Note: the PDK is modified. The flow below ran on ASAP7 with modified .lib files, in which the cells' delays, pin capacitances and power were randomly rescaled. The results are therefore not those of the original ASAP7. The other PDK files (.lef, .gds, wire RC) are unchanged.

--- src/rtl/control_unit.sv ---
// control_unit: fetch/decode/execute sequencer for the k_and_s data_path.
//
// Ports:
//   clk, rst_n               - clock and asynchronous active-low reset
//   decoded_instruction      - current IR decode from data_path
//   zero_op, neg_op,
//   unsigned_overflow,
//   signed_overflow          - ALU flags from data_path
//   branch, pc_enable,
//   ir_enable, addr_sel,
//   c_sel, operation,
//   write_reg_enable,
//   flags_reg_enable         - datapath controls
//   ram_write_enable         - RAM write strobe
//   halt                     - processor halted
//   instr_count              - saturating retired-instruction counter

package k_and_s_pkg;
  typedef enum logic [3:0] {
    I_NOP, I_LOAD, I_STORE, I_MOVE, I_ADD, I_SUB, I_AND, I_OR,
    I_BRANCH, I_BZERO, I_BNZERO, I_BNEG, I_BNNEG, I_BOV, I_BNOV, I_HALT
  } decoded_instruction_type;
endpackage

module control_unit
  import k_and_s_pkg::*;
#(
  parameter int unsigned CNT_W = 16
) (
  input  logic                    clk,
  input  logic                    rst_n,
  input  decoded_instruction_type decoded_instruction,
  input  logic                    zero_op,
  input  logic                    neg_op,
  input  logic                    unsigned_overflow,
  input  logic                    signed_overflow,
  output logic                    branch,
  output logic                    pc_enable,
  output logic                    ir_enable,
  output logic                    addr_sel,
  output logic                    c_sel,
  output logic [1:0]              operation,
  output logic                    write_reg_enable,
  output logic                    flags_reg_enable,
  output logic                    ram_write_enable,
  output logic                    halt,
  output logic [CNT_W-1:0]        instr_count
);

  typedef enum logic [3:0] {
    StRst, StFetch, StDecode, StLoad, StStore, StMove, StAlu, StBranch, StHalt
  } state_e;

  state_e           state_q, state_d;
  logic [CNT_W-1:0] count_q;
  logic             branch_taken;
  logic [1:0]       alu_op;
  logic             cnt_inc;

  // Branch condition; signed_overflow is not consulted by any branch.
  always_comb begin
    branch_taken = 1'b0;
    case (decoded_instruction)
      I_BRANCH: branch_taken = 1'b1;
      I_BZERO:  branch_taken = zero_op;
      I_BNZERO: branch_taken = ~zero_op;
      I_BNEG:   branch_taken = neg_op;
      I_BNNEG:  branch_taken = ~neg_op;
      I_BOV:    branch_taken = unsigned_overflow;
      I_BNOV:   branch_taken = ~unsigned_overflow;
      default:  branch_taken = 1'b0;
    endcase
  end

  always_comb begin
    alu_op = 2'b00;
    case (decoded_instruction)
      I_ADD:   alu_op = 2'b00;
      I_AND:   alu_op = 2'b01;
      I_OR:    alu_op = 2'b10;
      I_SUB:   alu_op = 2'b11;
      default: alu_op = 2'b00;
    endcase
  end

  always_comb begin
    state_d          = state_q;
    branch           = 1'b0;
    pc_enable        = 1'b0;
    ir_enable        = 1'b0;
    addr_sel         = 1'b0;
    c_sel            = 1'b0;
    operation        = 2'b00;
    write_reg_enable = 1'b0;
    flags_reg_enable = 1'b0;
    ram_write_enable = 1'b0;
    halt             = 1'b0;
    cnt_inc          = 1'b0;
    case (state_q)
      StRst: state_d = StFetch;
      StFetch: begin
        ir_enable = 1'b1;
        pc_enable = 1'b1;
        state_d   = StDecode;
      end
      StDecode: begin
        case (decoded_instruction)
          I_LOAD:  state_d = StLoad;
          I_STORE: state_d = StStore;
          I_MOVE:  state_d = StMove;
          I_ADD, I_SUB, I_AND, I_OR: state_d = StAlu;
          I_BRANCH, I_BZERO, I_BNZERO, I_BNEG, I_BNNEG, I_BOV, I_BNOV:
            state_d = StBranch;
          I_HALT: begin
            state_d = StHalt;
            cnt_inc = 1'b1;
          end
          default: begin
            // NOP (and anything unrecognised) retires straight from decode.
            state_d = StFetch;
            cnt_inc = 1'b1;
          end
        endcase
      end
      StLoad: begin
        addr_sel         = 1'b1;
        c_sel            = 1'b1;
        write_reg_enable = 1'b1;
        state_d          = StFetch;
        cnt_inc          = 1'b1;
      end
      StStore: begin
        addr_sel         = 1'b1;
        ram_write_enable = 1'b1;
        state_d          = StFetch;
        cnt_inc          = 1'b1;
      end
      StMove: begin
        // MOVE is src OR src, without touching the flags.
        operation        = 2'b10;
        write_reg_enable = 1'b1;
        state_d          = StFetch;
        cnt_inc          = 1'b1;
      end
      StAlu: begin
        operation        = alu_op;
        write_reg_enable = 1'b1;
        flags_reg_enable = 1'b1;
        state_d          = StFetch;
        cnt_inc          = 1'b1;
      end
      StBranch: begin
        // Not taken: PC already advanced past the branch during fetch.
        if (branch_taken) begin
          pc_enable = 1'b1;
          branch    = 1'b1;
          addr_sel  = 1'b1;
        end
        state_d = StFetch;
        cnt_inc = 1'b1;
      end
      StHalt: begin
        halt    = 1'b1;
        state_d = StHalt;
      end
      default: state_d = StRst;
    endcase
  end

  always_ff @(posedge clk or negedge rst_n) begin
    if (!rst_n) begin
      state_q <= StRst;
      count_q <= '0;
    end else begin
      state_q <= state_d;
      if (cnt_inc && (count_q != {CNT_W{1'b1}})) begin
        count_q <= count_q + CNT_W'(1);
      end
    end
  end

  assign instr_count = count_q;

endmodule

--- config.mk ---
export PLATFORM = asap7
export DESIGN_NAME = control_unit
export DESIGN_NICKNAME = d
export VERILOG_FILES = /design/src/rtl/control_unit.sv
export SDC_FILE = /design/constraint.sdc
export NUM_CORES = 1
export LEC_CHECK = 0
export BC_NLDM_LIB_FILES = /design/modified/asap7sc7p5t_AO_RVT_FF_nldm_211120.lib /design/modified/asap7sc7p5t_INVBUF_RVT_FF_nldm_220122.lib /design/modified/asap7sc7p5t_OA_RVT_FF_nldm_211120.lib /design/modified/asap7sc7p5t_SIMPLE_RVT_FF_nldm_211120.lib /design/modified/asap7sc7p5t_SEQ_RVT_FF_nldm_220123.lib
export BUFFER_PORTS_ARGS = -buffer_cell BUFx4_ASAP7_75t_R
export CELL_PAD_IN_SITES_DETAIL_PLACEMENT = 1
export CELL_PAD_IN_SITES_GLOBAL_PLACEMENT = 2
export CORE_UTILIZATION = 30
export CORNER = BC
export CTS_CLUSTER_SIZE = 10
export DETAILED_ROUTE_END_ITERATION = 16
export GPL_TIMING_DRIVEN = 0
export HOLD_SLACK_MARGIN = 6.0
export MAX_ROUTING_LAYER = M5
export PLACE_DENSITY_LB_ADDON = 0.3
export SLEW_MARGIN = 20
export SYNTH_ARGS = -nofsm -noshare
export SYNTH_HDL_FRONTEND = slang
export SYNTH_SLANG_ARGS = --single-unit
export TNS_END_PERCENT = 5
--- constraint.sdc ---
# times in ps, capacitances in fF
create_clock -name clk -period 360 [get_ports clk]
set_clock_uncertainty 15 [all_clocks]
set_input_delay 0 -clock clk [delete_from_list [all_inputs] [get_ports clk]]
set_output_delay 0 -clock clk [all_outputs]
set_load 3 [all_outputs]
--- asap7_excerpts/config.mk ---
# From asap7/config.mk (excerpt)
# A value set with ?= is a default, which the design's own settings replace.
export DONT_USE_CELLS          = *x1p*_ASAP7* *xp*_ASAP7*
export DONT_USE_CELLS          += SDF* ICG*
export IO_PLACER_H             ?= M4
export IO_PLACER_V             ?= M5
export MIN_ROUTING_LAYER       ?= M2
export MIN_CLK_ROUTING_LAYER   ?= M4
export MAX_ROUTING_LAYER       ?= M7
--- asap7_excerpts/tech.lef ---
# From asap7/lef/asap7_tech_1x_201209.lef (excerpt)
LAYER M1
  TYPE ROUTING ;
  DIRECTION VERTICAL ;
  PITCH 0.036 ;
  WIDTH 0.018 ;
END M1
LAYER M2
  TYPE ROUTING ;
  DIRECTION HORIZONTAL ;
  WIDTH 0.018 ;
  PITCH 0.045 0.036 ;
END M2
LAYER M3
  TYPE ROUTING ;
  DIRECTION VERTICAL ;
  PITCH 0.036 ;
  WIDTH 0.018 ;
END M3
LAYER M4
  TYPE ROUTING ;
  DIRECTION HORIZONTAL ;
  PITCH 0.048 ;
  WIDTH 0.024 ;
END M4
LAYER M5
  TYPE ROUTING ;
  DIRECTION VERTICAL ;
  PITCH 0.048 ;
  WIDTH 0.024 ;
END M5
LAYER M6
  TYPE ROUTING ;
  DIRECTION HORIZONTAL ;
  PITCH 0.064 ;
  WIDTH 0.032 ;
END M6
LAYER M7
  TYPE ROUTING ;
  DIRECTION VERTICAL ;
  PITCH 0.064 ;
  WIDTH 0.032 ;
  TYPE ROUTING ;
  DIRECTION VERTICAL ;
END M7
# From asap7/lef/asap7sc7p5t_28_R_1x_220121a.lef (excerpt)
SITE asap7sc7p5t
  CLASS CORE ;
  SIZE 0.054 BY 0.270 ;
END asap7sc7p5t
--- asap7_excerpts/setRC.tcl ---
# From asap7/setRC.tcl (excerpt)
# Resistance in kohm and capacitance in fF, per um of wire. Final timing uses extracted values instead.
set_layer_rc -layer M2 -resistance 4.62311E-02 -capacitance 1.84542E-01
set_layer_rc -layer M3 -resistance 3.63251E-02 -capacitance 1.53955E-01
set_layer_rc -layer M4 -resistance 2.03083E-02 -capacitance 1.89434E-01
set_layer_rc -layer M5 -resistance 1.93005E-02 -capacitance 1.71593E-01
set_layer_rc -layer M6 -resistance 1.18619E-02 -capacitance 1.76146E-01
set_layer_rc -layer M7 -resistance 1.25311E-02 -capacitance 1.47030E-01
set_wire_rc -signal -resistance 3.23151E-02 -capacitance 1.73323E-01
set_wire_rc -clock -resistance 5.13971E-02 -capacitance 1.44549E-01
--- asap7_excerpts/modified/cells.lib ---
/* modified .lib (not the original values) */
/* Excerpt of the modified library that the flow read. It holds, for a selection of cell families,
   the type with the most total area after synthesis of the first run. Some cells of the worst setup
   path after synthesis of the first run are included. Some of that path's arcs have their delay
   table, with only the index points near the path's slews and loads. The other tables are samples,
   cut to their first index points. Units and nominal conditions, the same in each file, are given
   once. Everything else is left out. */
/* /design/modified/asap7sc7p5t_AO_RVT_FF_nldm_211120.lib (modified) */
library (asap7sc7p5t_AO_RVT_FF_nldm_211120) {
  delay_model : table_lookup;
  capacitive_load_unit (1,ff);
  leakage_power_unit : "1pW";
  time_unit : "1ps";
  voltage_unit : "1V";
  input_threshold_pct_fall : 50;
  input_threshold_pct_rise : 50;
  nom_voltage : 0.77;
  output_threshold_pct_fall : 50;
  output_threshold_pct_rise : 50;
  slew_lower_threshold_pct_fall : 10;
  slew_lower_threshold_pct_rise : 10;
  slew_upper_threshold_pct_fall : 90;
  slew_upper_threshold_pct_rise : 90;
  lu_table_template (delay_template_7x7_x1) {
    variable_1 : input_net_transition;
    variable_2 : total_output_net_capacitance;
  }
  cell (AOI21x1_ASAP7_75t_R) {
    area : 0.11664;
    leakage_power () {
      value : 153.506;
    }
    pin (Y) {
      direction : output;
      function : "(!A1 * !B) + (!A2 * !B)";
      timing () {
        related_pin : "A1";
        timing_sense : negative_unate;
        timing_type : combinational;
        cell_rise (delay_template_7x7_x1) {
          index_1 ("5, 10, 20");
          index_2 ("0.36, 0.72, 1.44");
          values ( \
            "9.36998, 10.9969, 14.0966", \
            "10.8461, 12.6547, 15.8082", \
            "12.8657, 14.9482, 18.6662" \
          );
        }
      }
    }
    pin (A1) {
      direction : input;
      capacitance : 1.57453;
    }
    pin (A2) {
      direction : input;
      capacitance : 1.38401;
    }
    pin (B) {
      direction : input;
      capacitance : 1.57686;
    }
  }
}
/* /design/modified/asap7sc7p5t_INVBUF_RVT_FF_nldm_220122.lib (modified) */
library (asap7sc7p5t_INVBUF_RVT_FF_nldm_211120) {
  lu_table_template (delay_template_7x7_x1) {
    variable_1 : input_net_transition;
    variable_2 : total_output_net_capacitance;
  }
  cell (BUFx4f_ASAP7_75t_R) {
    area : 0.11664;
    leakage_power () {
      value : 290.508;
    }
    pin (Y) {
      direction : output;
      function : "A";
    }
    pin (A) {
      direction : input;
      capacitance : 1.15535;
    }
  }
  cell (BUFx6f_ASAP7_75t_R) {
    area : 0.1458;
    pin (Y) {
      direction : output;
      function : "A";
      timing () {
        related_pin : "A";
        timing_sense : positive_unate;
        timing_type : combinational;
        cell_fall (delay_template_7x7_x1) {
          index_1 ("20, 40");
          index_2 ("2.88, 5.76, 11.52");
          values ( \
            "26.4694, 29.1164, 33.48", \
            "33.5761, 36.3699, 40.9359" \
          );
        }
      }
    }
    pin (A) {
      direction : input;
      capacitance : 1.41315;
    }
  }
  cell (INVx1_ASAP7_75t_R) {
    area : 0.04374;
    leakage_power () {
      value : 51.2074;
    }
    pin (Y) {
      direction : output;
      function : "!A";
      timing () {
        related_pin : "A";
        timing_sense : negative_unate;
        timing_type : combinational;
        cell_rise (delay_template_7x7_x1) {
          index_1 ("5, 10");
          index_2 ("0.72, 1.44");
          values ( \
            "4.7877, 6.60815", \
            "6.15016, 8.15834" \
          );
        }
      }
    }
    pin (A) {
      direction : input;
      capacitance : 0.998225;
    }
  }
}
/* /design/modified/asap7sc7p5t_OA_RVT_FF_nldm_211120.lib (modified) */
library (asap7sc7p5t_OA_RVT_FF_nldm_211120) {
  lu_table_template (delay_template_7x7_x1) {
    variable_1 : input_net_transition;
    variable_2 : total_output_net_capacitance;
  }
  cell (OAI21x1_ASAP7_75t_R) {
    area : 0.11664;
    leakage_power () {
      value : 158.424;
    }
    pin (Y) {
      direction : output;
      function : "(!A1 * !A2) + (!B)";
      timing () {
        related_pin : "A1";
        timing_sense : negative_unate;
        timing_type : combinational;
        cell_rise (delay_template_7x7_x1) {
          index_1 ("5, 10, 20");
          index_2 ("0.72, 1.44");
          values ( \
            "11.2837, 14.1193", \
            "13.5117, 16.3028", \
            "17.23, 20.6823" \
          );
        }
      }
    }
    pin (A1) {
      direction : input;
      capacitance : 1.63576;
    }
    pin (A2) {
      direction : input;
      capacitance : 1.42417;
    }
    pin (B) {
      direction : input;
      capacitance : 1.82013;
    }
  }
}
/* /design/modified/asap7sc7p5t_SIMPLE_RVT_FF_nldm_211120.lib (modified) */
library (asap7sc7p5t_SIMPLE_RVT_FF_nldm_250407) {
  lu_table_template (delay_template_7x7) {
    variable_1 : input_net_transition;
    variable_2 : total_output_net_capacitance;
  }
  power_lut_template (power_template_7x7) {
    variable_1 : input_transition_time;
    variable_2 : total_output_net_capacitance;
  }
  cell (AND3x1_ASAP7_75t_R) {
    area : 0.08748;
    cell_leakage_power : 84.4718;
    leakage_power () {
      value : 84.4718;
    }
    pin (Y) {
      direction : output;
      function : "(A * B * C)";
      internal_power () {
        related_pin : "C";
        rise_power (power_template_7x7) {
          index_1 ("5, 10, 20");
          index_2 ("0.72, 1.44, 2.88");
          values ( \
            "0.199169, 0.204577, 0.211104", \
            "0.193296, 0.198646, 0.205193", \
            "0.187847, 0.191347, 0.197179" \
          );
        }
      }
    }
    pin (A) {
      direction : input;
      capacitance : 0.744787;
    }
    pin (B) {
      direction : input;
      capacitance : 0.69819;
    }
    pin (C) {
      direction : input;
      capacitance : 0.735775;
    }
  }
  cell (AND3x2_ASAP7_75t_R) {
    area : 0.10206;
    pin (Y) {
      direction : output;
      function : "(A * B * C)";
      timing () {
        related_pin : "B";
        timing_sense : positive_unate;
        timing_type : combinational;
        cell_fall (delay_template_7x7) {
          index_1 ("10, 20");
          index_2 ("1.44, 2.88, 5.76");
          values ( \
            "17.8096, 20.4566, 25.0721", \
            "21.6754, 24.343, 28.9786" \
          );
        }
      }
    }
    pin (A) {
      direction : input;
      capacitance : 0.745704;
    }
    pin (B) {
      direction : input;
      capacitance : 0.698062;
    }
    pin (C) {
      direction : input;
      capacitance : 0.735891;
    }
  }
  cell (NAND2x1_ASAP7_75t_R) {
    area : 0.08748;
    cell_leakage_power : 135.092;
    leakage_power () {
      value : 135.092;
    }
    pin (Y) {
      direction : output;
      function : "(!A) + (!B)";
      timing () {
        related_pin : "A";
        timing_sense : negative_unate;
        timing_type : combinational;
        cell_rise (delay_template_7x7) {
          index_1 ("5, 10, 20");
          index_2 ("0.72, 1.44");
          values ( \
            "9.30593, 11.7086", \
            "11.2728, 13.6898", \
            "14.7532, 17.6291" \
          );
        }
      }
    }
    pin (A) {
      direction : input;
      capacitance : 1.34872;
    }
    pin (B) {
      direction : input;
      capacitance : 1.35069;
    }
  }
  cell (NOR2x1_ASAP7_75t_R) {
    area : 0.08748;
    cell_leakage_power : 44.4967;
    leakage_power () {
      value : 44.4967;
    }
    pin (Y) {
      direction : output;
      function : "(!A * !B)";
      timing () {
        related_pin : "A";
        timing_sense : negative_unate;
        timing_type : combinational;
        cell_rise (delay_template_7x7) {
          index_1 ("5, 10, 20");
          index_2 ("0.72, 1.44, 2.88");
          values ( \
            "6.86443, 8.7756, 12.5136", \
            "8.09743, 10.0696, 13.8263", \
            "9.68593, 12.0373, 16.2116" \
          );
        }
      }
    }
    pin (A) {
      direction : input;
      capacitance : 1.18749;
    }
    pin (B) {
      direction : input;
      capacitance : 1.20357;
    }
  }
  cell (OR3x1_ASAP7_75t_R) {
    area : 0.08748;
    cell_leakage_power : 79.3593;
    leakage_power () {
      value : 79.3593;
    }
    pin (Y) {
      direction : output;
      function : "(A) + (B) + (C)";
    }
    pin (A) {
      direction : input;
      capacitance : 0.68638;
    }
    pin (B) {
      direction : input;
      capacitance : 0.643846;
    }
    pin (C) {
      direction : input;
      capacitance : 0.678581;
    }
  }
  cell (OR5x1_ASAP7_75t_R) {
    area : 0.11664;
    pin (Y) {
      direction : output;
      function : "(A) + (B) + (C) + (D) + (E)";
      timing () {
        related_pin : "B";
        timing_sense : positive_unate;
        timing_type : combinational;
        cell_fall (delay_template_7x7) {
          index_1 ("5, 10, 20");
          index_2 ("1.44, 2.88, 5.76");
          values ( \
            "39.7298, 46.3662, 57.3231", \
            "40.952, 47.6006, 58.5562", \
            "43.626, 50.2563, 61.235" \
          );
        }
      }
      timing () {
        related_pin : "E";
        timing_sense : positive_unate;
        timing_type : combinational;
        cell_fall (delay_template_7x7) {
          index_1 ("20, 40");
          index_2 ("1.44, 2.88, 5.76, 11.52");
          values ( \
            "47.6887, 54.3391, 65.2806, 84.2863", \
            "50.775, 57.4322, 68.4145, 87.4304" \
          );
        }
      }
    }
    pin (A) {
      direction : input;
      capacitance : 0.595707;
    }
    pin (B) {
      direction : input;
      capacitance : 0.548602;
    }
    pin (C) {
      direction : input;
      capacitance : 0.546498;
    }
    pin (D) {
      direction : input;
      capacitance : 0.546924;
    }
    pin (E) {
      direction : input;
      capacitance : 0.589731;
    }
  }
  cell (TIEHIx1_ASAP7_75t_R) {
    area : 0.04374;
    cell_leakage_power : 1.44429;
    leakage_power () {
      value : 1.44429;
    }
    pin (H) {
      direction : output;
      function : "1";
    }
  }
  cell (XNOR2x1_ASAP7_75t_R) {
    area : 0.17496;
    cell_leakage_power : 151.89;
    leakage_power () {
      value : 151.89;
    }
    pin (Y) {
      direction : output;
      function : "(A * B) + (!A * !B)";
      timing () {
        related_pin : "B";
        timing_sense : non_unate;
        timing_type : combinational;
        cell_rise (delay_template_7x7) {
          index_1 ("5, 10, 20, 40");
          index_2 ("0.72, 1.44");
          values ( \
            "10.4105, 13.1076", \
            "12.0895, 14.7701", \
            "14.571, 17.7001", \
            "18.2745, 22.0227" \
          );
        }
      }
      internal_power () {
        related_pin : "B";
        rise_power (power_template_7x7) {
          index_1 ("5, 10, 20");
          index_2 ("0.72, 1.44, 2.88");
          values ( \
            "0.590955, 0.593466, 0.595991", \
            "0.583616, 0.587115, 0.590399", \
            "0.581583, 0.583474, 0.585337" \
          );
        }
      }
    }
    pin (A) {
      direction : input;
      capacitance : 2.21921;
    }
    pin (B) {
      direction : input;
      capacitance : 2.243;
    }
  }
}
/* /design/modified/asap7sc7p5t_SEQ_RVT_FF_nldm_220123.lib (modified) */
library (asap7sc7p5t_SEQ_RVT_FF_nldm_220123) {
  lu_table_template (delay_template_7x7) {
    variable_1 : input_net_transition;
    variable_2 : total_output_net_capacitance;
  }
  power_lut_template (passive_power_template_7x1) {
    variable_1 : input_transition_time;
  }
  cell (DFFASRHQNx1_ASAP7_75t_R) {
    area : 0.37908;
    leakage_power () {
      value : 322.234;
    }
    pin (QN) {
      direction : output;
      function : "IQN";
      timing () {
        related_pin : "CLK";
        timing_sense : non_unate;
        timing_type : rising_edge;
        cell_fall (delay_template_7x7) {
          index_1 ("5, 10, 20");
          index_2 ("1.44, 2.88, 5.76");
          values ( \
            "41.2495, 47.6917, 57.5177", \
            "42.8175, 49.2604, 59.0834", \
            "45.6694, 52.1211, 61.9446" \
          );
        }
      }
    }
    pin (CLK) {
      direction : input;
      capacitance : 0.578625;
      internal_power () {
        when : "(!D * !RESETN * !SETN * !QN)";
        rise_power (passive_power_template_7x1) {
          index_1 ("5, 10, 20");
          values ( \
            "0.31443, 0.30988, 0.305474" \
          );
        }
      }
    }
    pin (D) {
      direction : input;
      capacitance : 0.716943;
    }
    pin (RESETN) {
      direction : input;
      capacitance : 0.923345;
    }
    pin (SETN) {
      direction : input;
      capacitance : 1.33913;
    }
    ff (IQN,IQNN) {
      clear : "!SETN";
      clocked_on : "CLK";
      next_state : "!D";
      preset : "!RESETN";
    }
  }
}
Results with the modified .lib:
## After elaboration in Yosys (flattened, before gate mapping)

Index checks and enable logic that the tools add are counted.

| cells by class | value |
|---|---|
| reductions and logical operators | 9 |
| eq/ne operators | 24 |
| add/subtract/negate cells | 1 |
| bitwise operators | 3 |
| muxes and demuxes | 17 |

Operators with widths:

| kind | count |
|---|---|
| equality test 4 bit, second input constant | 9 |
| equality test 4 x 3 -> 1 bit, second input constant | 8 |
| case mux 4 bit (6 select lines) | 1 |
| adder 16 x 1 -> 16 bit, second input constant | 1 |
| equality test 4 x 2 -> 1 bit, second input constant | 4 |
| inequality test 16 bit, second input constant | 1 |
| case mux 4 bit (4 select lines) | 1 |
| OR reduction 14 bit | 1 |
| two-way mux 1 bit | 9 |
| equality test 4 x 1 -> 1 bit, second input constant | 2 |
| case mux 1 bit (7 select lines) | 1 |
| OR reduction 7 bit | 1 |
| case mux 1 bit (2 select lines) | 3 |
| case mux 2 bit (3 select lines) | 1 |
| OR reduction 6 bit | 1 |
| OR reduction 5 bit | 1 |
| zero test 4 bit | 1 |
| case mux 2 bit (2 select lines) | 1 |
| OR reduction 4 bit | 1 |
| NOT 1 bit | 3 |
| OR reduction 3 bit | 1 |
| OR reduction 2 bit | 1 |
| logical AND 1 bit | 1 |

| storage, ports and cells | value |
|---|---|
| output and inout bits | 27 |
| logic and storage cells | 56 |
| flip-flop bits (word level) | 20 |

## Depth between registers and ports, before layout

Gate-level depths: netlist of the first run.

| logic depth | value |
|---|---|
| depth in word-level cells | 5 |
| mapped depth | 6 |
| depth with buffers taken out | 5 |

## Worst setup path after synthesis of the first run

Ideal clock, no wire load.

| timing path | value |
|---|---|
| kind | reg-to-reg |
| from | register count_q[2], in the netlist instr_count[2] |
| to | register count_q[1], in the netlist instr_count[1] |
| period minus slack after synthesis | 286.6 ps |
| slack | 73.4 ps |
| arrival | 254.8 ps |
| stages on the path, launching flop included | 7 |
| setup time | 16.8 ps |
| buffers on the path | 1 |
| cells stage by stage | DFFASRHQNx1 > OR5x1 > OR3x1 > OR5x1 > BUFx6f > AND3x2 > XNOR2x1 |

| on the way | value |
|---|---|
| longest elaborated chain between the ends | 2 |

RTL lines:

| what | RTL line | source |
|---|---|---|
| start: declaration | 55 | `logic [CNT_W-1:0] count_q;` |
| start signal: assignment | 177 | `count_q <= count_q + CNT_W'(1);` |
| inequality test 16 bit | 176 | `if (cnt_inc && (count_q != {CNT_W{1'b1}})) begin` |
| logical AND 1 bit | 176 |  |

No other way between the ends.
A chain may end at the register's enable or synchronous reset.

## Final worst setup path of the first run

| timing path | value |
|---|---|
| from | register state_q[2] |
| to | output port addr_sel |

| on the way | value |
|---|---|
| longest elaborated chain between the ends | 3 |
| elaborated cells between the ends (all ways) | 5 |
| classes of those cells | 3 x eq/ne; 1 x mux; 1 x reduce/logical |

RTL lines:

| what | RTL line | source |
|---|---|---|
| start: declaration | 54 | `state_e state_q, state_d;` |
| start signal: assignment | 172 | `state_q <= StRst;` |
| start signal: assignment | 175 | `state_q <= state_d;` |
| equality test 4 x 3 -> 1 bit / equality test 4 x 2 -> 1 bit (equally long branches) | 99 | `case (state_q)` |
| OR reduction 2 bit (no line) | -- |  |
| case mux 1 bit (2 select lines) (*) | 99 |  |
| end: declaration | 40 | `output logic addr_sel,` |

Mark *: on every way between the ends. The rest lies on a longest branch, timed or not.

## Cells and area after synthesis of the first run, for the excerpt's cell types

Cells by type:

| cell | count | total area (um^2) |
|---|---|---|
| DFFASRHQNx1 | 20 | 7.582 |
| XNOR2x1 | 10 | 1.750 |
| AND3x1 | 17 | 1.487 |
| INVx1 | 26 | 1.137 |
| OR3x1 | 9 | 0.787 |
| NOR2x1 | 7 | 0.612 |
| AOI21x1 | 5 | 0.583 |
| OAI21x1 | 5 | 0.583 |
| BUFx4f | 2 | 0.233 |
| OR5x1 | 2 | 0.233 |
| NAND2x1 | 2 | 0.175 |
| BUFx6f | 1 | 0.146 |
| AND3x2 | 1 | 0.102 |
| TIEHIx1 | 1 | 0.044 |
| other types (17) | 45 | 4.811 |
| total | 153 | 20.266 |

## Slew, load and delay along the worst setup path after synthesis of the first run

Ideal clock, no wire load.

| launch | value |
|---|---|
| kind | reg-to-reg |
| launch clock arrival | 0.0 ps |

Arcs:

| cell | pins | edge in and out | slew at the input (ps) | fanout | load capacitance (fF) | arc delay (ps) | output arrival (ps) |
|---|---|---|---|---|---|---|---|
| DFFASRHQNx1 | CLK->QN | rise->fall | 0.0 | 4 | 4.49 | 51.6 | 51.6 |
| OR5x1 | E->Y | fall->fall | 35.1 | 4 | 3.84 | 60.3 | 111.9 |
| OR3x1 | C->Y | fall->fall | 35.3 | 1 | 0.55 | 30.5 | 142.5 |
| OR5x1 | B->Y | fall->fall | 10.8 | 2 | 2.03 | 43.9 | 186.4 |
| BUFx6f | A->Y | fall->fall | 23.9 | 10 | 6.85 | 31.4 | 217.7 |
| AND3x2 | B->Y | fall->fall | 15.7 | 2 | 3.43 | 23.5 | 241.3 |
| XNOR2x1 | B->Y | fall->rise | 15.8 | 1 | 0.72 | 13.5 | 254.8 |

| end of the path | value |
|---|---|
| arrival | 254.8 ps |
| required time | 328.2 ps |
| slack | 73.4 ps |

Results with the modified .lib:
==> results of run 1 <==
Yosys cell counts (2+ instances only):
library cell   n
DFFASRHQNx1   20
AND4x2         3
BUFx4f         2
OR3x1          9
AND5x1         3
INVx1         26
OR2x2          2
NOR2x1         7
AOI21x1        5
XNOR2x1       10
NAND2x1        2
OAI21x1        5
AND2x2         9
OR4x1          2
AND3x1        17
OA21x2         4
AND4x1         5
AO21x1         4
OR5x1          2
XNOR2x2        2
AOI211x1       2
BUFx2          3
worst min path at each step:
stage / start / endpoint
after floorplan: rst_n / instr_count[0]
after global placement: rst_n / instr_count[7]
after detailed placement: rst_n / instr_count[8]
after CTS: decoded_instruction[1] / state_q[0]
after global routing: decoded_instruction[1] / state_q[0]
final: decoded_instruction[1] / state_q[0]
through the flow:
stage	worst slack (ps)	hold slack, ps	std cells	power, mW	instance area (sq um)
final	24.7	9.74	280	0.290	27.3
after global routing	15.2	11.4	280	0.302	27.3
after CTS	20.6	7.55	280	0.293	27.3
after detailed placement	55.3	8.90	264	0.243	26.1
after global placement	58.2	8.42	264	0.241	26.1
after floorplan	73.4	-32.2	172	0.200	21.1
state kept, by name, summed over array words and instances (netlist names):
name	count
instr_count	16
state_q	4
power by group through the flow:
stage          clock network [mW]  logic, mW  registers, mW
5_1_grt                    0.0466      0.173         0.0817
3_3_place_gp                    0      0.158         0.0827
2_1_floorplan                   0      0.118         0.0820
3_5_place_dp                    0      0.160         0.0829
6_report                   0.0435      0.165         0.0809
4_1_cts                    0.0448      0.167         0.0811
layout by cell type (no fill, tap or decap), types with 3 or more instances in the layout:
| cell type | instances |
|---|---|
| BUFx4 | 32 |
| AND4x2 | 3 |
| OAI21x1 | 5 |
| AND2x2 | 9 |
| OR3x1 | 9 |
| OA21x2 | 4 |
| INVx1 | 26 |
| NOR2x1 | 7 |
| AO21x1 | 4 |
| BUFx2 | 18 |
| AND4x1 | 5 |
| TIEHIx1 | 20 |
| BUFx4f | 3 |
| AND3x1 | 17 |
| DFFASRHQNx1 | 20 |
| AND5x1 | 3 |
| XNOR2x1 | 10 |
| AOI21x1 | 5 |
metal layers:
layer / vias to the layer above / share of wire / global-route usage
M1: 617 / - / -
M2: 880 / 0.38 / 0.115
M3: 48 / 0.52 / 0.127
M4: 11 / 0.066 / 0.0164
M5: 0 / 0.032 / 0.0196
M6: 0 / 0 / -
M7: - / 0 / -
worst min-delay path: cells and delay by family:
kind	cells	cell delay, ps
buf+inv	2	42
compound gates	3	59
cell families after synthesis:
family,after synthesis,share of synthesized area
AND/OR/NAND/NOR,63,0.293
buffers and inverters,33,0.0899
AO/OA/AOI/OAI,23,0.131
flip-flops,20,0.374
XOR/XNOR,13,0.110
other,1,0.00216
repair_timing:
action / in CTS / in global routing
hold endpoints to repair: 24 / 0
setup endpoints to repair: 0 / 0
hold buffers: 12 / 0
cell type report:
class	count	area [sq um]	share of cell area
Inverter	26	1.14	0.0416
Tap cell	60	1.75	0.0640
Multi-Input combinational cell	99	10.8	0.396
Sequential cell	20	7.58	0.277
Tie cell	20	0.875	0.0320
Timing Repair Buffer	44	4.14	0.152
Buffer	7	0.685	0.0251
Clock buffer	4	0.335	0.0123
==> impl_metrics.py, run 1 <==
metrics = {
    "routing": {
        "num_vias": 1556,
        "wl_per_cell_microns": 1.68,
        "dr_wl_m4_microns": 31,
        "wirelength_microns": 470,
        "m2Wirelength_microns": 179,
        "ant_nets": 0,
        "vias_per_cell": 5.56,
        "first_iter_violations": 36,
        "drcViolationCount": 0,
        "dr_wl_m3_microns": 244,
        "drtPass1Iterations": 3,
    },
    "timing": {
        "period_share": 0.932,
        "period_needed_ps": 335,
        "tightest_slew_ps": 119,
        "relSlewSlack": 0.628,
        "slew_violations": 0,
        "fin_setup_tns_ps": 0,
        "rsz0062_at_grt": "false",
        "finalHoldViolations": 0,
        "setup_viol": 0,
        "fmax_mhz": 2980,
    },
    "critical_path": {
        "r2r_start": "state_q[3]",
        "critPathLaunch": "state_q[2]",
        "path_max_fanout": 5,
        "cp-start-kind": "register",
        "cp.buffers_inverters": 3,
        "slowest_stage": "DFFASRHQNx1",
        "r2r_cells": 6,
        "crit_path_max_incr_delay_ps": 47,
        "rrSetupSlack_ps": 50,
        "criticalPathCategory": "register to output port",
        "r2r_end": "instr_count[2]",
        "crit_chain": "BUFx2 -> INVx1 -> AND2x2 -> AND4x1 -> OA211x2 -> OR3x1 -> BUFx4",
        "crit_end": "addr_sel",
        "cp.required_ps": 345,
        "endpoint_kind": "output port",
        "crit_cells": 7,
        "critical_path.top_delay_family": "buffers and inverters",
        "arrival_ps": 320,
    },
    "global_route": {
        "grt_pass1_vias": 1623,
        "overflow": 0,
        "grt_max_degree": 21,
        "track_usage": 0.0749,
        "grt_pass1_wl_microns": 749,
    },
    "power": {
        "max-vdd-ir-drop_mv": 2.09,
        "netSwitchingFraction": 0.490,
        "combinationalPowerShare": 0.571,
        "power_density_nw_per_um2": 10600,
        "sequentialPowerShare": 0.279,
        "clockPowerShare": 0.150,
        "p_int_mw": 0.148,
        "p_leak_nw": 28.1,
        "switchingPower_mw": 0.142,
    },
    "place": {
        "place_congestion": 0.604,
        "portBuffers": 32,
        "dp.final_hpwl_microns": 375,
    },
    "clocking": {
        "path_clk_slew_ps": 46,
        "clockBufferDepth": 2,
        "cts_setup_buffers": 0,
        "cts-root-buf": "BUFx2",
        "cts_num_sinks": 20,
        "cts_tree": "built",
        "htreeDepth": 1,
        "clk_latency_ps": 59,
        "cts_resized": 0,
        "numCtsBuffers": 3,
    },
    "finish": {
        "fin_nets": 231,
        "drive_above_1_share": 0.355,
        "antennaDiodeCount": 0,
        "fill_cells": 436,
        "synthToLayoutAreaGrowth_pct": 34.8,
        "fin_util": 0.414,
    },
    "job": {
        "max-cap-violations": 0,
    },
    "floorplan": {
        "core_sq_um": 66.0,
        "die_w_microns": 10.2,
        "fp-row-count": 30,
        "io_pins": 37,
        "dieArea_sq_um": 104,
        "initial_core_util": 0.307,
        "fp.dieH_microns": 10.2,
    },
    "synthesis": {
        "yosysTopAreaCell": "DFFASRHQNx1",
        "avgSynthCellArea_sq_um": 0.132,
        "ys_warn_count": 1,
        "synth_top_area_frac": 0.374,
        "ys_top_cells_by_area": "DFFASRHQNx1 (37%), XNOR2x1 (8.6%), AND3x1 (7.3%)",
        "synthCells": 153,
        "ys.flop_type": "DFFASRHQNx1",
        "netlist_area_sq_um": 20.3,
        "synth_cell_types": 31,
        "synth.ff_latch_count": 20,
        "async_flop_share": 1.00,
        "ys_seq_area_frac": 0.374,
    },
    "min_path": {
        "worstHoldPathType": "input pin to register",
        "whs_path_depth": 5,
    },
    "run_status": {
        "outcome": "finished, final reports clean",
    },
}
Power figures use the tool's default switching activity.
==> run 2: changes to the inputs <==
ABC_AREA = 1   (was unset)
PLACE_DENSITY_LB_ADDON = 0.1   (was 0.3)
Results with the modified .lib:
==> impl_metrics.py, run 2 <==
metrics = {
    "critical_path": {
        "crit_chain": "INVx2 -> NOR2x1 -> NAND2x1 -> NOR2x1 -> NOR2x2 -> NOR2x2 -> BUFx12f -> NOR2x1 -> NOR2x1 -> INVx2",
        "criticalPathCategory": "register to register",
        "slowest_stage": "DFFASRHQNx1",
        "cp-start-kind": "register",
        "crit_path_max_incr_delay_ps": 61,
        "cp.required_ps": 394,
        "arrival_ps": 335,
        "cpMostUsedCell": "NOR2x1",
        "endpoint_kind": "register",
        "path_max_fanout": 10,
    },
    "place": {
        "portBuffers": 32,
        "dp.cells": 328,
        "place_congestion": 0.535,
        "dp.final_hpwl_microns": 387,
        "post_dp_cell_area_sq_um": 31.1,
        "dp_slack_ps": 66.3,
    },
    "global_route": {
        "m4_usage": 0.0160,
        "overflow": 0,
        "use_m2": 0.127,
        "top_usage_layer": "M2",
        "grt_pass1_vias": 1772,
        "use_m3": 0.0914,
        "track_usage": 0.0654,
        "grt_pass1_wl_microns": 817,
        "grt_max_degree": 21,
    },
    "routing": {
        "num_vias": 1780,
        "drcViolationCount": 0,
        "ant_nets": 0,
        "drtPass1Iterations": 3,
        "wirelength_microns": 481,
        "vias_per_cell": 5.09,
        "first_iter_violations": 22,
        "wl_per_cell_microns": 1.37,
    },
    "synthesis": {
        "yosysTopAreaCell": "DFFASRHQNx1",
        "synthCells": 211,
        "async_flop_share": 1.00,
        "ys.flop_type": "DFFASRHQNx1",
        "ys_top_cells_by_area": "DFFASRHQNx1 (30%), NOR2x1 (23%), INVx1 (6.6%)",
        "ys_top_cells_by_count": "NOR2x1 (67), INVx1 (38), DFFASRHQNx1 (20)",
        "synth_comb_area_leader": "simple AND/OR/NAND/NOR gates",
        "synth_compound_area_frac": 0.0673,
        "synth-simple-area-share": 0.466,
        "synth_top_area_frac": 0.302,
        "synth_cell_types": 26,
        "netlist_area_sq_um": 25.1,
        "yosys.area_share.adder": 0,
        "ys_warn_count": 1,
        "synth.ff_latch_count": 20,
        "synth_most_common_cell": "NOR2x1",
        "synth_xor_area_frac": 0.0575,
        "ys_seq_area_frac": 0.302,
        "avgSynthCellArea_sq_um": 0.119,
    },
    "floorplan": {
        "die_w_microns": 11.2,
        "dieArea_sq_um": 124,
        "core_sq_um": 80.8,
        "fp-row-count": 33,
        "fp.dieH_microns": 11.2,
        "io_pins": 37,
        "initial_core_util": 0.311,
    },
    "power": {
        "p_leak_nw": 26.4,
        "total_power_mw": 0.644,
        "power_density_nw_per_um2": 19700,
        "max-vdd-ir-drop_mv": 2.67,
    },
    "timing": {
        "fin_setup_tns_ps": 0,
        "tightest_slew_ps": 120,
        "relSlewSlack": 0.624,
        "slew_violations": 0,
        "finalHoldViolations": 0,
        "setup_viol": 0,
        "rsz0062_at_grt": "false",
        "fmax_mhz": 3320,
        "period_share": 0.837,
        "holdWs_ps": 11.8,
        "fin_ws_ps": 58.8,
        "period_needed_ps": 301,
    },
    "run_status": {
        "outcome": "finished, final reports clean",
    },
    "clocking": {
        "cts_tree": "built",
        "cts_hold_buf": 18,
        "clk_latency_ps": 63,
        "cts_num_sinks": 20,
        "numCtsBuffers": 3,
        "htreeDepth": 1,
        "cts_setup_buffers": 0,
        "cts-root-buf": "BUFx2",
        "clockBufferDepth": 2,
        "cts_resized": 0,
        "path_clk_slew_ps": 51,
    },
    "job": {
        "max-cap-violations": 0,
    },
    "finish": {
        "final_common_cell": "NOR2x1",
        "largest_reg_flops": 16,
        "fill_cells": 560,
        "final_cell_mix": "NOR2x1 (67), INVx1 (38), BUFx4 (32)",
        "fin_area_sq_um": 32.7,
        "layout.cells.non_filler": 350,
        "synthToLayoutAreaGrowth_pct": 30.3,
        "antennaDiodeCount": 0,
        "fin_nets": 295,
        "fin_util": 0.405,
        "drive_above_1_share": 0.317,
    },
    "min_path": {
        "worstHoldPathType": "input pin to asynchronous set/reset pin",
    },
}
## run 2: area by class of cell
class	instances	area (sq um)	area share
repair buffers	50	4.58	0.140
well taps	66	1.92	0.0588
inverters	42	1.90	0.0579
multi-input cells	143	14.8	0.453
tie cells	20	0.875	0.0267
plain buffers	5	0.758	0.0232
clock buffers	3	0.219	0.00668
flip-flops and latches	20	7.58	0.232
clock inverters	1	0.0583	0.00178
## run 2: metal layers
layer	share of wire	routed length, microns
M7	0	0
M6	0	0
M5	0.033	16
M4	0.050	24
M3	0.44	210
M2	0.48	230
## run 2: critical path: cells and delay by family, from the launching register on
| kind | cells | cell delay (ps) |
|---|---|---|
| buf+inv | 3 | 57 |
| simple gates | 7 | 148 |
| flops | 1 | 61 |
## run 2: where the power goes
part / total (mW) / internal (mW) / switching (mW)
Clock: 0.0416 / 0.00960 / 0.0320
Combinational: 0.437 / 0.161 / 0.276
Sequential: 0.165 / 0.120 / 0.0447
## run 2: cell families after synthesis
family                    Yosys count
DFF                                20
other                               1
xor gates and xnor gates            9
AOI/OAI and AO/OA                  16
buffers and inverters              47
and+or+nand+nor                   118
## run 2: path summary, 6_finish.rpt
kind,start,end,slack (ps),cells after the start
max,state_q[3],instr_count[2],59,10
min,rst_n,instr_count[10],12,4
max reg2reg,state_q[3],instr_count[2],59,10
min reg2reg,instr_count[15],instr_count[15],29,1
max in group asynchronous,rst_n,state_q[2],288,4
min in group clk,decoded_instruction[0],state_q[1],14,6
==> run 3: changes to the inputs <==
clock period = 270 ps   (was 360 ps; I/O delays follow)
Results with the modified .lib:
==> impl_metrics.py, run 3 (synthesis gave the netlist of run 2 again) <==
metrics = {
    "run_status": {
        "outcome": "finished, violations left",
        "violations": "negative setup slack",
    },
    "timing": {
        "finalHoldViolations": 0,
        "setup_viol": 2,
        "slew_violations": 0,
        "relSlewSlack": 0.623,
        "period_needed_ps": 279,
        "fmax_mhz": 3580,
        "fin_setup_tns_ps": -15.0,
        "fin_ws_ps": -9.08,
        "rsz0062_at_grt": "true",
        "holdWs_ps": 9.71,
        "tightest_slew_ps": 121,
        "period_share": 1.03,
    },
    "critical_path": {
        "r2r_cells": 9,
        "cp-start-kind": "register",
        "rrSetupSlack_ps": 0.7,
        "arrival_ps": 264,
        "r2r_end": "instr_count[6]",
        "criticalPathCategory": "register to output port",
        "path_max_fanout": 3,
        "cp.required_ps": 255,
        "endpoint_kind": "output port",
        "crit_chain": "BUFx3 -> OR5x1 -> NOR2x1 -> NAND2x2 -> NAND2x1 -> BUFx6f",
        "crit_cells": 6,
        "crit_path_max_incr_delay_ps": 53,
        "slowest_stage": "DFFASRHQNx1",
        "r2r_start": "instr_count[0]",
        "critical_path.top_delay_family": "simple AND/OR/NAND/NOR gates",
        "cp.buffers_inverters": 2,
    },
    "finish": {
        "largest_reg_flops": 16,
        "layout.cells.non_filler": 360,
        "final_common_cell": "NOR2x1",
        "drive_above_1_share": 0.354,
        "antennaDiodeCount": 0,
        "synthToLayoutAreaGrowth_pct": 36.2,
        "final_cell_mix": "NOR2x1 (66), INVx1 (37), BUFx4 (29)",
        "fin_nets": 305,
    },
    "floorplan": {
        "fp.dieH_microns": 11.2,
        "die_w_microns": 11.2,
        "initial_core_util": 0.311,
        "dieArea_sq_um": 124,
        "core_sq_um": 80.8,
        "fp-row-count": 33,
        "io_pins": 37,
    },
    "global_route": {
        "grt_pass1_vias": 1812,
        "use_m2": 0.132,
        "top_usage_layer": "M2",
        "use_m3": 0.0927,
        "grt_max_degree": 21,
        "m4_usage": 0.0160,
        "track_usage": 0.0671,
        "grt_pass1_wl_microns": 837,
        "overflow": 0,
    },
    "routing": {
        "vias_per_cell": 4.98,
        "first_iter_violations": 36,
        "ant_nets": 0,
        "drtPass1Iterations": 2,
        "wl_per_cell_microns": 1.36,
        "dr_wl_m4_microns": 24,
        "num_vias": 1792,
        "m2Wirelength_microns": 236,
        "dr_wl_m3_microns": 215,
        "wirelength_microns": 491,
        "drcViolationCount": 0,
    },
    "place": {
        "dp_slack_ps": -23.7,
        "dp.final_hpwl_microns": 387,
        "dp.cells": 328,
        "portBuffers": 32,
        "place_congestion": 0.535,
    },
    "power": {
        "power_density_nw_per_um2": 26700,
        "total_power_mw": 0.915,
        "max-vdd-ir-drop_mv": 4.14,
        "p_leak_nw": 29.4,
    },
    "min_path": {
        "min_to": "state_q[1]",
        "min-delay-start": "decoded_instruction[1]",
        "worstHoldPathType": "input pin to register",
        "whs_path_depth": 5,
    },
    "clocking": {
        "cts_num_sinks": 20,
        "clk_latency_ps": 63,
        "clockBufferDepth": 2,
        "cts_tree": "built",
        "htreeDepth": 1,
        "cts-root-buf": "BUFx2",
        "numCtsBuffers": 3,
        "path_clk_slew_ps": 46,
    },
    "job": {
        "max-cap-violations": 0,
    },
}
run 3: worst register-to-register path: cells and delay by family (launching register included):
kind	cells	stage delay, ps
AND/OR/NAND/NOR	8	147
flip-flops	1	58
buffers and inverters	1	33
run 3: worst max path at each step:
| stage | startpoint | end | slack, ps |
|---|---|---|---|
| finish | state_q[2] | addr_sel | -9 |
| floorplan | state_q[2] | instr_count[4] | 0.3 |
| detailed placement | state_q[2] | instr_count[11] | -24 |
| global placement | state_q[2] | instr_count[11] | -25 |
| global route | state_q[2] | addr_sel | -19 |
| CTS | state_q[2] | pc_enable | -15 |
run 3: final cells by class:
cell class / count / area (sq um)
Fill cell: 574 / 46.6
Buffer: 5 / 0.758
Timing Repair Buffer: 60 / 5.76
Multi-Input combinational cell: 143 / 15.1
Tie cell: 20 / 0.875
Clock inverter: 1 / 0.0583
Tap cell: 66 / 1.92
Clock buffer: 3 / 0.219
Sequential cell: 20 / 7.58
Inverter: 42 / 1.91
run 3: what timing repair did:
action                                 CTS  global route
endpoints found under the hold margin   24             0
setup endpoints to repair               14            19
hold buffers                            18             0
setup buffers                           10             0
gates cloned                             0             0
resized for setup                        8             6
pin swaps                                6             9
run 3: routing by layer:
metal  vias to the layer above  share of wire
M3                          59           0.44
M1                         768              -
M4                          24          0.049
M2                         941           0.48
M5                           0          0.031
M6                           0              0
M7                           -              0
run 3: power by group:
| part | switching [mW] | internal, mW |
|---|---|---|
| Combinational | 0.399 | 0.251 |
| Clock | 0.0427 | 0.0128 |
| Sequential | 0.0496 | 0.160 |
| Total | 0.492 | 0.423 |
run 3: through the flow:
step	area, sq um	util
floorplan	26.0	-
global placement	31.1	0.385
detailed placement	31.1	0.385
CTS	33.9	0.420
global route	34.2	0.423
finish	34.2	0.423
